--- src/rtl/ldpc_iter_ctrl.sv ---
// LDPC decoder iteration controller: loads one codeword of LLRs, then drives the
// init / row / estimate / column engines until the syndrome clears or the limit hits.
module ldpc_iter_ctrl #(
    parameter int N          = 16,
    parameter int M          = 8,
    parameter int WIDTH      = 8,
    parameter int LOOP_MAX   = 20,
    parameter int ITW        = 7,
    parameter int EARLY_TERM = 1
) (
    input  logic                 clk,
    input  logic                 xrst,
    input  logic                 i_val,
    input  logic [WIDTH-1:0]     i_data,
    output logic                 o_rdy,
    input  logic [ITW-1:0]       i_loop_max,
    output logic                 o_lam_wen,
    output logic [$clog2(N)-1:0] o_lam_waddr,
    output logic [WIDTH-1:0]     o_lam_wdata,
    output logic                 o_init_start,
    input  logic                 i_init_done,
    output logic                 o_row_start,
    input  logic                 i_row_done,
    output logic                 o_est_start,
    input  logic                 i_hd_val,
    input  logic                 i_hd_bit,
    input  logic                 i_chk_val,
    input  logic                 i_chk_fail,
    output logic                 o_col_start,
    input  logic                 i_col_done,
    output logic                 o_val,
    input  logic                 i_rdy,
    output logic [N-1:0]         o_data,
    output logic [ITW-1:0]       o_loop,
    output logic                 o_fail,
    output logic                 o_busy
);
    localparam int AW  = $clog2(N);
    localparam int HCW = $clog2(N + 1);
    localparam int CCW = $clog2(M + 1);

    typedef enum logic [2:0] {
        LOAD = 3'd0,
        INIT = 3'd1,
        ROW  = 3'd2,
        EST  = 3'd3,
        COL  = 3'd4,
        DONE = 3'd5
    } state_t;

    state_t         state_q;
    logic [AW-1:0]  ld_cnt_q;
    logic [ITW-1:0] limit_q;
    logic [ITW-1:0] loop_q;
    logic [HCW-1:0] hd_cnt_q;
    logic [CCW-1:0] chk_cnt_q;
    logic           acc_q;
    logic           fail_q;
    logic           val_q;
    logic [N-1:0]   data_q;
    logic           init_start_q;
    logic           row_start_q;
    logic           est_start_q;
    logic           col_start_q;

    logic           load_beat_s;
    logic           hd_take_s;
    logic           chk_take_s;
    logic           est_full_s;
    logic [ITW-1:0] eff_limit_s;

    assign load_beat_s = (state_q == LOAD) && i_val;
    assign hd_take_s   = (state_q == EST) && i_hd_val && (hd_cnt_q < HCW'(N));
    assign chk_take_s  = (state_q == EST) && i_chk_val && (chk_cnt_q < CCW'(M));
    assign est_full_s  = (hd_cnt_q == HCW'(N)) && (chk_cnt_q == CCW'(M));
    // Out-of-range runtime limits (including 0) fall back to the hard ceiling.
    assign eff_limit_s = ((i_loop_max != {ITW{1'b0}}) && (i_loop_max <= ITW'(LOOP_MAX)))
                         ? i_loop_max : ITW'(LOOP_MAX);

    // Controller state, counters, result registers and one-cycle start pulses.
    always_ff @(posedge clk) begin
        if (xrst) begin
            state_q      <= LOAD;
            ld_cnt_q     <= {AW{1'b0}};
            limit_q      <= {ITW{1'b0}};
            loop_q       <= {ITW{1'b0}};
            hd_cnt_q     <= {HCW{1'b0}};
            chk_cnt_q    <= {CCW{1'b0}};
            acc_q        <= 1'b0;
            fail_q       <= 1'b0;
            val_q        <= 1'b0;
            data_q       <= {N{1'b0}};
            init_start_q <= 1'b0;
            row_start_q  <= 1'b0;
            est_start_q  <= 1'b0;
            col_start_q  <= 1'b0;
        end else begin
            init_start_q <= 1'b0;
            row_start_q  <= 1'b0;
            est_start_q  <= 1'b0;
            col_start_q  <= 1'b0;
            if (hd_take_s) begin
                data_q[hd_cnt_q[AW-1:0]] <= i_hd_bit;
                hd_cnt_q                 <= hd_cnt_q + 1'b1;
            end
            if (chk_take_s) begin
                acc_q     <= acc_q | i_chk_fail;
                chk_cnt_q <= chk_cnt_q + 1'b1;
            end
            case (state_q)
                LOAD: begin
                    if (load_beat_s) begin
                        if (ld_cnt_q == {AW{1'b0}}) begin
                            limit_q <= eff_limit_s;
                        end
                        if (ld_cnt_q == AW'(N - 1)) begin
                            ld_cnt_q     <= {AW{1'b0}};
                            state_q      <= INIT;
                            init_start_q <= 1'b1;
                        end else begin
                            ld_cnt_q <= ld_cnt_q + 1'b1;
                        end
                    end
                end
                INIT: begin
                    if (i_init_done) begin
                        state_q     <= ROW;
                        row_start_q <= 1'b1;
                    end
                end
                ROW: begin
                    if (i_row_done) begin
                        loop_q      <= loop_q + 1'b1;
                        state_q     <= EST;
                        est_start_q <= 1'b1;
                        hd_cnt_q    <= {HCW{1'b0}};
                        chk_cnt_q   <= {CCW{1'b0}};
                        acc_q       <= 1'b0;
                    end
                end
                EST: begin
                    // Decide one cycle after both beat streams are complete.
                    if (est_full_s) begin
                        if ((EARLY_TERM != 0) && !acc_q) begin
                            state_q <= DONE;
                            val_q   <= 1'b1;
                            fail_q  <= 1'b0;
                        end else if (loop_q == limit_q) begin
                            state_q <= DONE;
                            val_q   <= 1'b1;
                            fail_q  <= acc_q;
                        end else begin
                            state_q     <= COL;
                            col_start_q <= 1'b1;
                        end
                    end
                end
                COL: begin
                    if (i_col_done) begin
                        state_q     <= ROW;
                        row_start_q <= 1'b1;
                    end
                end
                DONE: begin
                    if (i_rdy) begin
                        state_q <= LOAD;
                        val_q   <= 1'b0;
                        loop_q  <= {ITW{1'b0}};
                        fail_q  <= 1'b0;
                    end
                end
                default: begin
                    state_q <= LOAD;
                end
            endcase
        end
    end

    assign o_rdy        = (state_q == LOAD);
    assign o_busy       = !((state_q == LOAD) && (ld_cnt_q == {AW{1'b0}}));
    assign o_lam_wen    = load_beat_s;
    assign o_lam_waddr  = ld_cnt_q;
    assign o_lam_wdata  = i_data;
    assign o_init_start = init_start_q;
    assign o_row_start  = row_start_q;
    assign o_est_start  = est_start_q;
    assign o_col_start  = col_start_q;
    assign o_val        = val_q;
    assign o_data       = data_q;
    assign o_loop       = loop_q;
    assign o_fail       = fail_q;

endmodule
--- config.mk ---
export PLATFORM = asap7
export DESIGN_NAME = ldpc_iter_ctrl
export DESIGN_NICKNAME = d
export VERILOG_FILES = /design/src/rtl/ldpc_iter_ctrl.sv
export SDC_FILE = /design/constraint.sdc
export NUM_CORES = 1
export LEC_CHECK = 0
export BUFFER_PORTS_ARGS = -buffer_cell BUFx2_ASAP7_75t_R
export CAP_MARGIN = 10
export CELL_PAD_IN_SITES_DETAIL_PLACEMENT = 1
export CELL_PAD_IN_SITES_GLOBAL_PLACEMENT = 2
export CORE_UTILIZATION = 34
export CORNER = BC
export CTS_CLUSTER_SIZE = 12
export DETAILED_ROUTE_END_ITERATION = 8
export HOLD_SLACK_MARGIN = 8.0
export PLACE_DENSITY_LB_ADDON = 0.08
export SYNTH_ARGS = -nofsm -noshare
export SYNTH_HDL_FRONTEND = slang
export SYNTH_SLANG_ARGS = --single-unit
--- constraint.sdc ---
# times in ps, capacitances in fF
create_clock -name clk -period 270 [get_ports clk]
set_clock_uncertainty 20 [all_clocks]
set_input_delay 27 -clock clk [delete_from_list [all_inputs] [get_ports clk]]
set_output_delay 27 -clock clk [all_outputs]
set_load 3 [all_outputs]
# Yosys cells after proc, flatten, opt, wreduce, memory -nomap -nowiden
# Index checks and enable logic that the tools add are counted.
word_totals:
  word_cells: 111
  ff_bits: 53
classes:
  n_eq_ne: 17
  bitwise_logic: 7
  muxes: 41
  order_cmp: 5
  n_addsub: 4
  n_reduce_logical: 23
op_table:
  columns: ["operator", "count"]
  rows:
  - ["$mux W3", 7]
  - ["$mux W7", 3]
  - ["$pmux W3 S6", 1]
  - ["$mux W1", 17]
  - ["$bwmux W16", 1]
  - ["$mux W4", 4]
  - ["$mux W5", 3]
  - ["$pmux W7 S2", 1]
  - ["$ne A2 B2 Y1 const B", 5]
  - ["$logic_and A1 B1 Y1", 9]
  - ["$add A4 B1 Y4 const B", 2]
  - ["$eq A4 B4 Y1 const B", 2]
  - ["$add A7 B1 Y7 const B", 1]
  - ["$eq A7 B7 Y1", 1]
  - ["$le A7 B5 Y1 const B", 1]
  - ["$reduce_and A7 Y1", 1]
  - ["$reduce_bool A7 Y1", 1]
  - ["$eq A3 B2 Y1 const B", 2]
  - ["$eq A3 B3 Y1 const B", 2]
  - ["$not A1 Y1", 6]
  - ["$pmux W1 S2", 3]
  - ["$reduce_and A3 Y1", 2]
  - ["$add A5 B1 Y5 const B", 1]
  - ["$eq A5 B5 Y1 const B", 1]
  - ["other kinds (18)", 20]

# Longest topological paths before layout
# Gate-level depths: netlist of the first run.
logic_depth:
  ltp_word: 6
  ltp_mapped: 9

# Worst setup path before layout of the first run
# OpenSTA, ideal clock, no wires.
synth_path:
  kind: "register to register"
  from: "register state_q[0]"
  to: "register data_q[15] (netlist: o_data[15])"
  setup_slack_ps: 43.6
  t_arrival_ps: 191.3
  stages_incl_launch_ff: 8
  period_less_slack_ps: 226.4
  setup_ps: 15.2
  required_time_ps: 234.8
  cell_sequence: "DFFHQNx1 -> BUFx3 -> OR4x1 -> BUFx6f -> OR3x2 -> OR3x2 -> NAND2x1 -> OA211x2"
synth_between:
  elab_chain_len: 3
synth_lines:
  columns: ["item", "line", "text"]
  rows:
  - ["start, declared", "51", "state_t state_q;"]
  - ["start signal, assigned", "83", "state_q <= LOAD;"]
  - ["start signal, assigned", "118", "state_q <= INIT;"]
  - ["start signal, assigned", "127", "state_q <= ROW;"]
  - ["$eq A3 B2 Y1", "73", "assign hd_take_s = (state_q == EST) && i_hd_val && (hd_cnt_q < HCW'(N));"]
  - ["$logic_and A1 B1 Y1 (2 in a row)", "73", null]
  - ["end signal, assigned", "92", "data_q <= {N{1'b0}};"]
  - ["end signal, assigned by index", "103", "data_q[hd_cnt_q[AW-1:0]] <= i_hd_bit;"]
  - ["end, declared", "60", "logic [N-1:0] data_q;"]
# Every way passes these cells.
# A chain may end at the register's enable or synchronous reset.

# Worst setup path after layout of the first run
layout_path:
  from: "register state_q[2]"
  to: "register limit_q[3]"
layout_between:
  elab_chain_len: 3
layout_lines:
  columns: ["item", "line", "text"]
  rows:
  - ["$logic_not A3 Y1 *", "72, 110", null]
  - ["$logic_and A1 B1 Y1", "72", "assign load_beat_s = (state_q == LOAD) && i_val;"]
  - ["$reduce_and A3 Y1 (no source line) *", null, null]
  - ["end signal, assigned", "85", "limit_q <= {ITW{1'b0}};"]
  - ["end signal, assigned", "114", "limit_q <= eff_limit_s;"]
  - ["end, declared", "53", "logic [ITW-1:0] limit_q;"]
# Mark *: on every way between the ends. The rest lies on a longest branch, timed or not.

==> summary.md, run 1 <==
| Metric | Value |
|---|---|
| Power Density | around 17000 nW/µm² |
| Fin nets | around 420 |
| Router iterations before antenna repair | 2 |
| GRT Util Overall | 0.0638 |
| ANT cells | 0 |
| Post-route DRC violation count | 0 |
| Worst r2r path cells | 8 |
| GRT overflow | 0 |
| FF+latch count, synth | 51 |
| ANT nets after route | 0 |
| Setup tns final | 0 ps |
| Post-Route WL | roughly 820 µm |
| Share of cells above drive strength 1 | 0.402 |
| H-tree depth | 2 |
| Comb pwr share | 0.381 |
| Die area | 161 µm² |
| Final Setup Violations | 0 |
| Row Count | 39 |
| Post-CTS Repair Setup Buffers | 0 |
| CP max FO | 10 |
| TritonCTS Sinks | a little over 50 |
| Sequential area share after synthesis | 0.382 |
| Synth area leaders | DFFHQNx1 (38%), NAND2x1 (6.1%), OA211x2 (6.0%), INVx1 (5.8%), AND3x1 (4.9%) |
| Leak | 29.9 nW |
| Combinational family with the most area after synthesis | simple AND/OR/NAND/NOR gates |
| Worst slew margin | 0.772 |
| Port Buf Inserts | 53 |
| Flop pwr share | 0.440 |
| Hold Crit Endpoint | o_data[10] |
| Sw Share | 0.354 |
| Clock power share | 0.179 |
| Yosys top cell area share | 0.382 |
| Routability cong. | 0.525 |
| Switching power | roughly 0.29 mW |
| Xor/xnor cell area share of the yosys netlist | 0.0412 |
| Min-delay src | i_hd_bit |
| Hold Crit Class | primary input to flop |
| M2 WL | between 300 and 400 µm |
| Syn nets | approximately 340 |
| Outcome | finished clean |
| Die Y | between 10 and 15 µm |
| Worst skew pair latency | around 44 ps |
| Type of origin of the critical path | flop |
| Count of cell types in the netlist | 34 |
| Post-synthesis compound-gate area fraction | 0.183 |
| Worst-margin pin slew | 73.1 ps |
| Area share of and/or/nand/nor cells after synthesis | 0.277 |
| Ports | 70 |
| Most common cell after layout, fill and taps aside | BUFx2 |
| Die width | 12.7 µm |
| CP required | roughly 290 ps |
| Worst Setup End Kind | flop |
| Number of global-route vias before repair | 2831 |
| Max-slew violations | 0 |
| Period utilization | 0.937 |
| Asr flop ratio synth | 0 |
| Reg2Reg Launch Point | state_q[2] |
| Detailed Route Iter0 Violations | 57 |
| Ys flop type | DFFHQNx1 |
| Ys Warns | 1 |
| Total core area | between 100 and 150 µm² |
| RR Endpoint | limit_q[3] |
| Largest net degree at the start of global routing | 18 |
| Global-route wire length before repair | approximately 1300 µm |
| Post-Layout Cell Count | between 400 and 500 |
| Period minus WS final | 253 ps |
| Cells after Synth | around 320 |
| Routed vias | 2946 |
| Int Power | 0.521 mW |
| RSZ-0062 raised after global routing | false |
| Worst path arrival time | ~270 ps |
| Area grow syn2layout | 19.8% |
| TritonCTS clock tree | built |
| # Max-Cap Violations | 0 |
| Clock root buffer | BUFx4 |
| CTS buffer count | 5 |
| M3 WL post-DR | approximately 370 µm |
| Cell area after synthesis | about 40 µm² |
| Avg Cell Area, Syn | between 0.1 and 0.15 µm² |
| VDD IR-drop max | between 5 and 6 mV |
| Vias per cell | between 6 and 7 |
| Hold Vio Cnt, Final | 0 |
| Crit Path Class | flop to flop |
| Most frequent cells in the layout | BUFx2 (85), INVx1 (52), DFFHQNx1 (51), NAND2x1 (27), AND3x1 (22) |
| Fmax | roughly 4.0 GHz |
| Area leader, netlist | DFFHQNx1 |
| Initial core utilization | 0.348 |
| DPL Wire Length | 618 µm |
| Adder-cell share of the synthesized area | 0 |
| Clock transition at path regs | approximately 22 ps |
| Hold Crit Depth | 3 |
| FILL cells | 755 |
| Setup slack, reg-to-reg | between 15 and 20 ps |
| Wire length on M4 | about 50 µm |
| CTS Buffer Depth | 2 |
| Post-DR wirelength/cell | 1.75 µm |
| Cells after DPL | between 400 and 500 |
-- worst max-delay path, cell delays in order, from the launching register on --
cell and delay, ps:
DFFHQNx1 69, AND3x1 37, AND2x4 22, NAND2x1 15
OR5x1 34, BUFx2 14, OA21x2 11, BUFx2 13
NOR2x1 6
-- how the worst max path moves through the flow --
stage                 endpoint  slack [ps]  cells past startpoint  startpoint
floorplan           o_data[15]          44                      7  state_q[0]
global placement     o_loop[6]          34                      6  state_q[2]
detailed placement   o_loop[6]          32                      6  state_q[2]
CTS                 limit_q[3]          16                      8  state_q[2]
global route        limit_q[3]           7                      8  state_q[2]
finish              limit_q[3]          17                      8  state_q[2]
-- metal layers --
| metal | part of all wire | track usage | up-vias |
|---|---|---|---|
| M1 | - | - | 1210 |
| M2 | 0.44 | 0.152 | 1560 |
| M3 | 0.45 | 0.119 | 119 |
| M4 | 0.061 | 0.0210 | 53 |
| M5 | 0.043 | 0.0214 | 4 |
| M6 | 0 | 0.000384 | 0 |
| M7 | 0 | 0 | - |
-- cell families (layout without fill, tap and decap cells) --
kind of cell / count (synthesis) / count (layout)
AO/OA/AOI/OAI: 63 / 63
XOR/XNOR: 10 / 10
buffers and inverters: 79 / 154
flip-flops: 51 / 51
AND/OR/NAND/NOR: 115 / 115
-- cell usage after synthesis (all sizes together), types with 3 or more instances --
cell and number:
AND3 22, OR2 3, AOI21 7, OA211 20, INV 54, XNOR2 9
AO21 14, OAI21 7, AND5 4, BUF 25, OA21 6, AND2 14
OR4 11, NAND2 27, OR3 9, AND4 3, OR5 6, DFFHQN 51
NOR2 14
-- cell type report --
type / count / area, µm² / share of cell area
Clock buffer: 6 / 0.583 / 0.0125
Clock inverter: 1 / 0.0729 / 0.00156
Inverter: 54 / 2.43 / 0.0522
Multi-Input combinational cell: 188 / 19.5 / 0.418
Sequential cell: 51 / 14.9 / 0.319
Tap cell: 78 / 2.27 / 0.0487
Timing Repair Buffer: 93 / 6.91 / 0.148
-- timing repair --
item,in CTS,in global routing
gates resized for setup,0,0
hold buffers,31,0
setup endpoints to repair,0,0
endpoints found under the hold margin,34,0
-- metrics by stage --
stage                     hold WS, ps  power (mW)  instance area, µm²  utilization  worst slack, ps
final                            9.70       0.806                46.7        0.417             16.9
after global routing             10.1       0.837                46.7        0.417             7.24
after CTS                        9.44       0.812                46.7        0.417             16.5
after detailed placement         22.8       0.662                43.8        0.391             32.4
after global placement           23.7       0.663                43.8        0.391             33.7
after floorplan                  9.32       0.629                39.0            -             43.6
-- power groups by stage --
stage | combinational, mW | clock [mW] | sequential [mW]
floorplan | 0.279 | 0 | 0.349
global placement | 0.296 | 0 | 0.366
detailed placement | 0.296 | 0 | 0.366
CTS | 0.310 | 0.147 | 0.355
global route | 0.324 | 0.156 | 0.357
finish | 0.307 | 0.144 | 0.355
-- registers in the layout (all words and copies together) (netlist names) --
name,count
o_data,16
o_loop,7
hd_cnt_q,5
limit_q,5
chk_cnt_q,4
o_lam_waddr,4
state_q,3
acc_q,1
o_col_start,1
o_est_start,1
o_fail,1
o_init_start,1
o_row_start,1
o_val,1
Power figures use the tool's default switching activity.
==> inputs of run 2 (changes only) <==
Settings changed: ABC_AREA from default to 1, CORE_UTILIZATION 34 to 35.
==> run 2 against run 1 <==
Against the previous run:
- synthesized cell count increased by 9.7%
- largest power group unchanged
- sequential share of layout area decreased by 2.9 points
- final cell count grew 9.6%
- clock power up 22%
- sequential cell count stayed put
- utilization up 1.7 points
- largest cell class unchanged
- clock-buffer cell count grew 1
- via count grew 3.0%
==> summary.md, run 2 <==
| Metric | Value |
|---|---|
| Die area | roughly 170 µm² |
| CP peak stage delay | between 60 and 70 ps |
| Yosys top cell area share | 0.349 |
| Post-CTS Repair Setup Buffers | 0 |
| DPL Wire Length | approximately 670 µm |
| Post-route DRC violation count | 0 |
| Total core area | approximately 120 µm² |
| Fmax | a little over 4 GHz |
| Port Buf Inserts | between 50 and 60 |
| Crit Path Class | flop to primary output |
| Count leader, synth | INVx1 |
| CTS Buffer Depth | 2 |
| VDD IR-drop max | 4.26 mV |
| Sequential area share after synthesis | 0.349 |
| Detailed Route Iter0 Violations | 30 |
| Ys flop type | DFFHQNx1 |
| Count of cell types in the netlist | 36 |
| Area grow syn2layout | 20.8% |
| RSZ-0062 raised after global routing | false |
| Share of cells above drive strength 1 | 0.383 |
| Routed vias | 3035 |
| Period utilization | 0.914 |
| Die width | between 10 and 15 µm |
| Row Count | 40 |
| Router iterations before antenna repair | 4 |
| Asr flop ratio synth | 0 |
| ANT nets after route | 0 |
| Number of global-route vias before repair | between 3000 and 4000 |
| Post-Route WL | about 870 µm |
| Most used cell along the critical path | NAND2x2 |
| Ys Warns | 1 |
| ANT cells | 0 |
| CTS-repair resized insts | 0 |
| Outcome | finished clean |
| Final Util | 0.434 |
| GRT Util Overall | 0.0657 |
| Avg Cell Area, Syn | ~0.12 µm² |
| GRT overflow | 0 |
| H-tree depth | 2 |
| Die Y | roughly 13 µm |
| Hold Crit Class | primary input to flop |
| TritonCTS clock tree | built |
| Post-DR wirelength/cell | about 1.7 µm |
| Final Setup Violations | 0 |
| Total power | about 0.52 mW |
| CP max-delay cell | DFFHQNx1 |
| Fin nets | 461 |
| Cells after Synth | 349 |
| CP max FO | 6 |
| Synth area leaders | DFFHQNx1 (35%), AOI21x1 (7.1%), INVx1 (6.5%), NOR2x1 (6.0%), OA21x2 (5.3%) |
| Critical-path cell list | NAND2x2 > NOR2x2 > NAND2x2 > INVx3 > BUFx2 |
| Setup tns final | 0 ps |
| Worst slew margin | 0.782 |
| Worst-margin pin slew | 69.8 ps |
| FF+latch count, synth | 51 |
| FILL cells | slightly above 800 |
| TritonCTS Sinks | 51 |
| Max-slew violations | 0 |
| Ports | 70 |
| Largest net degree at the start of global routing | 22 |
| Worst skew pair latency | around 44 ps |
| # Max-Cap Violations | 0 |
| Cell area after synthesis | around 43 µm² |
| Power Density | ~10000 nW/µm² |
| CTS buffer count | 5 |
| Period minus WS final | 247 ps |
| Worst path arrival time | about 200 ps |
| Initial core utilization | 0.359 |
| CP required | roughly 220 ps |
| Leak | 32.3 nW |
| Vias per cell | ~6 |
| Hold buffer count at CTS | 39 |
| Type of origin of the critical path | flop |
| Hold Crit Depth | 4 |
| Worst r2r path cells | 10 |
| Hold Vio Cnt, Final | 0 |
| Syn nets | 375 |
| Commonest cells in the netlist | INVx1 (63), DFFHQNx1 (51), NOR2x1 (29) |
| Area leader, netlist | DFFHQNx1 |
| Routability cong. | ~0.54 |
| Worst Setup End Kind | primary output |
| Clock transition at path regs | 22 ps |
| Global-route wire length before repair | between 1000 and 1500 µm |
| Most frequent cells in the layout | BUFx2 (92), INVx1 (63), DFFHQNx1 (51), NOR2x1 (29), AOI21x1 (26) |
| Clock root buffer | BUFx4 |
| Most common cell after layout, fill and taps aside | BUFx2 |
| Max reg flops | 16 |
-- run 2: path summary, 6_finish.rpt --
kind	end	start	slack, ps
setup / recovery	o_lam_wen	state_q[0]	23
hold / removal	o_data[10]	i_hd_bit	9
setup reg to reg	limit_q[4]	state_q[0]	28
hold reg to reg	o_data[15]	o_data[15]	17
-- run 2: logic make-up (layout without fill, tap and decap cells) --
logic type,Yosys count,after routing,synth area share
AO/OA/AOI/OAI,81,81,0.210
buffers and inverters,85,172,0.110
AND/OR/NAND/NOR,126,126,0.309
XOR/XNOR,6,6,0.0226
flip-flops,51,51,0.349
-- run 2: metrics by stage --
step	cell area [µm²]	setup WS (ps)	hold WS, ps	cells
final	51.4	23.2	8.88	516
after global routing	51.4	13.4	8.56	516
after CTS	51.4	22.7	8.09	516
after detailed placement	47.6	40.5	16.5	469
after global placement	47.6	43.7	16.2	469
after floorplan	42.6	59.2	11.8	349
-- run 2: layout make-up --
cell class	count	area [µm²]	area share
Tap cell	80	2.33	0.0454
Inverter	68	3.19	0.0621
Timing Repair Buffer	96	7.06	0.137
Sequential cell	51	14.9	0.289
Clock buffer	7	0.860	0.0167
Multi-Input combinational cell	213	23.0	0.448
Clock inverter	1	0.0729	0.00142
-- run 2: power by group --
part           switching, mW  internal (mW)  leakage [nW]
clock                 0.0951         0.0806         0.745
sequential           0.00202          0.286          8.40
combinational         0.0313         0.0255          23.2
-- run 2: critical path, delay by kind of cell, from the launching register on --
family	cells	cell delay [ps]
buffers and inverters	2	30
DFF	1	66
and+or+nand+nor	3	57
-- run 2: routing by layer --
layer	part of all wire	routed length (µm)	GRT usage	up-vias
M1	-	-	-	1283
M2	0.46	398	0.159	1608
M3	0.43	376	0.121	95
M4	0.066	57	0.0225	47
M5	0.039	34	0.0205	2
M6	0	0	0.000376	0
M7	0	0	0	-
==> inputs of run 3 (changes only) <==
Settings changed: RECOVER_POWER from default to 100.
==> run 3 against run 2 <==
Against the previous run:
- first-iteration DRC count unchanged
- critical endpoint is now limit_q[4]
- clock-buffer cell count unchanged
- register-to-register slack got worse by 10 ps
- power about the same
==> summary.md, run 3 (same netlist as run 2, synthesis figures left out) <==
| Metric | Value |
|---|---|
| M3 WL post-DR | 378 µm |
| Period utilization | 0.934 |
| Vias per cell | about 6 |
| Cells after DPL | about 470 |
| CP max-delay cell | DFFHQNx1 |
| Hold Crit Class | primary input to flop |
| Clock transition at path regs | roughly 22 ps |
| Setup slack, reg-to-reg | 18 ps |
| Worst r2r path cells | 10 |
| DPL Wire Length | 668 µm |
| Worst slew margin | 0.781 |
| Routability cong. | 0.544 |
| GRT Util Overall | 0.0657 |
| RR Endpoint | limit_q[4] |
| Initial core utilization | 0.359 |
| Die width | about 13 µm |
| Worst-margin pin slew | 70.1 ps |
| Wire length on M4 | ~53 µm |
| Final Setup Violations | 0 |
| CTS Buffer Depth | 2 |
| Hold Slack | 9.20 ps |
| Clock root buffer | BUFx4 |
| Power Density | slightly above 10000 nW/µm² |
| GRT overflow | 0 |
| Port Buf Inserts | 53 |
| Setup tns final | 0 ps |
| Hold Vio Cnt, Final | 0 |
| Period minus WS final | 252 ps |
| Reg2Reg Launch Point | state_q[0] |
| ANT nets after route | 0 |
| FILL cells | between 800 and 900 |
| Int Power | between 0.3 and 0.4 mW |
| Post-route DRC violation count | 0 |
| Hold Crit Endpoint | o_data[10] |
| H-tree depth | 2 |
| Critical-path cell list | NAND2x2 > NOR2x2 > NAND2x1 > INVx3 > NAND2x1 > INVx2 > OA21x2 > BUFx2 > OA21x2 > BUFx2 |
| Router iterations before antenna repair | 4 |
| CTS buffer count | 5 |
| M2 WL | about 400 µm |
| Most common cell after layout, fill and taps aside | BUFx2 |
| TritonCTS Sinks | a little over 50 |
| CP max FO | 6 |
| Die area | about 170 µm² |
| Max reg flops | 16 |
| Routed vias | 3026 |
| Comb pwr share | 0.108 |
| Worst path arrival time | roughly 280 ps |
| Flop pwr share | 0.554 |
| Detailed Route Iter0 Violations | 30 |
| Share of cells above drive strength 1 | 0.369 |
| Hold Crit Depth | 4 |
| Number of global-route vias before repair | 3084 |
| Worst Setup End Kind | flop |
| Post-DR wirelength/cell | 1.68 µm |
| Fin nets | 461 |
| Clock power share | 0.339 |
| TritonCTS clock tree | built |
| Crit Path Class | flop to flop |
| RSZ-0062 raised after global routing | false |
| Die Y | around 13 µm |
| Area grow syn2layout | 20.0% |
| VDD IR-drop max | 4.26 mV |
| Leak | between 30 and 40 nW |
| Ports | 70 |
| Outcome | finished clean |
| Total power | about 0.52 mW |
| # Max-Cap Violations | 0 |
| Row Count | 40 |
| Worst skew pair latency | 44 ps |
| ANT cells | 0 |
| Sw Share | 0.247 |
| Largest net degree at the start of global routing | 22 |
| CP peak stage delay | around 66 ps |
| Post-Layout Cell Count | 516 |
| CTS-repair resized insts | 0 |
| Global-route wire length before repair | 1420 µm |
| Type of origin of the critical path | flop |
| Total core area | 118 µm² |
| Post-CTS Repair Setup Buffers | 0 |
| Max-slew violations | 0 |
| Fmax | between 3 and 4 GHz |
| Min-delay src | i_hd_bit |
| CP required | 294 ps |
| Most frequent cells in the layout | BUFx2 (92), INVx1 (63), DFFHQNx1 (51), NAND2x1 (30), NOR2x1 (30) |
| Switching power | between 0.1 and 0.15 mW |
| Post-Route WL | ~870 µm |
-- run 3: cell count changes in the layout (fill, tap and decap cells not counted) --
cell,delta
NAND2x1,+5
NOR2x1,+1
NAND2x2,-5
NOR2x2,-1
-- run 3: cell type report --
class	count	area (µm²)	area share
Multi-Input combinational cell	213	22.7	0.444
Timing Repair Buffer	96	7.06	0.138
Clock inverter	1	0.0729	0.00143
Clock buffer	7	0.860	0.0168
Inverter	68	3.19	0.0625
Sequential cell	51	14.9	0.291
Tap cell	80	2.33	0.0457
-- run 3: worst max path at each step --
stage | startpoint | to | slack [ps]
3_5_place_dp | state_q[0] | hd_cnt_q[3] | 40
6_report | state_q[0] | limit_q[4] | 18
5_1_grt | state_q[2] | o_data[4] | 9
4_1_cts | state_q[0] | o_lam_wen | 23
2_1_floorplan | state_q[2] | hd_cnt_q[3] | 59
3_3_place_gp | state_q[0] | hd_cnt_q[3] | 44
-- run 3: worst max-delay path: cells and delay by family, from the launching register on --
kind / cells / cell delay [ps]
simple gates: 4 / 77
flops: 1 / 66
buf+inv: 4 / 53
compound gates: 2 / 32
-- run 3: timing repair --
| item | in CTS | in global routing |
|---|---|---|
| endpoints found under the setup margin | 0 | 0 |
| hold buffers | 39 | 0 |
| endpoints found under the hold margin | 44 | 0 |
-- run 3: power by group through the flow --
| stage | Clock (mW) | Sequential (mW) | Combinational, mW |
|---|---|---|---|
| 2_1_floorplan | 0 | 0.299 | 0.0383 |
| 3_3_place_gp | 0 | 0.300 | 0.0465 |
| 3_5_place_dp | 0 | 0.300 | 0.0467 |
| 4_1_cts | 0.181 | 0.288 | 0.0574 |
| 5_1_grt | 0.189 | 0.288 | 0.0593 |
| 6_report | 0.176 | 0.288 | 0.0561 |
-- run 3: routing by layer --
layer | up-vias | track usage | share of wire
M4 | 47 | 0.0225 | 0.061
M7 | - | 0 | 0
M5 | 2 | 0.0205 | 0.039
M6 | 0 | 0.000376 | 0
M1 | 1283 | - | -
M3 | 89 | 0.121 | 0.44
M2 | 1605 | 0.159 | 0.46
-- run 3: metrics by stage --
stage          setup slack, ps   util  instance area (µm²)
4_1_cts                   22.7  0.434                 51.4
3_5_place_dp              40.5  0.402                 47.6
5_1_grt                   8.83  0.431                 51.1
6_report                  17.8  0.431                 51.1
2_1_floorplan             59.2      -                 42.6
3_3_place_gp              43.7  0.402                 47.6
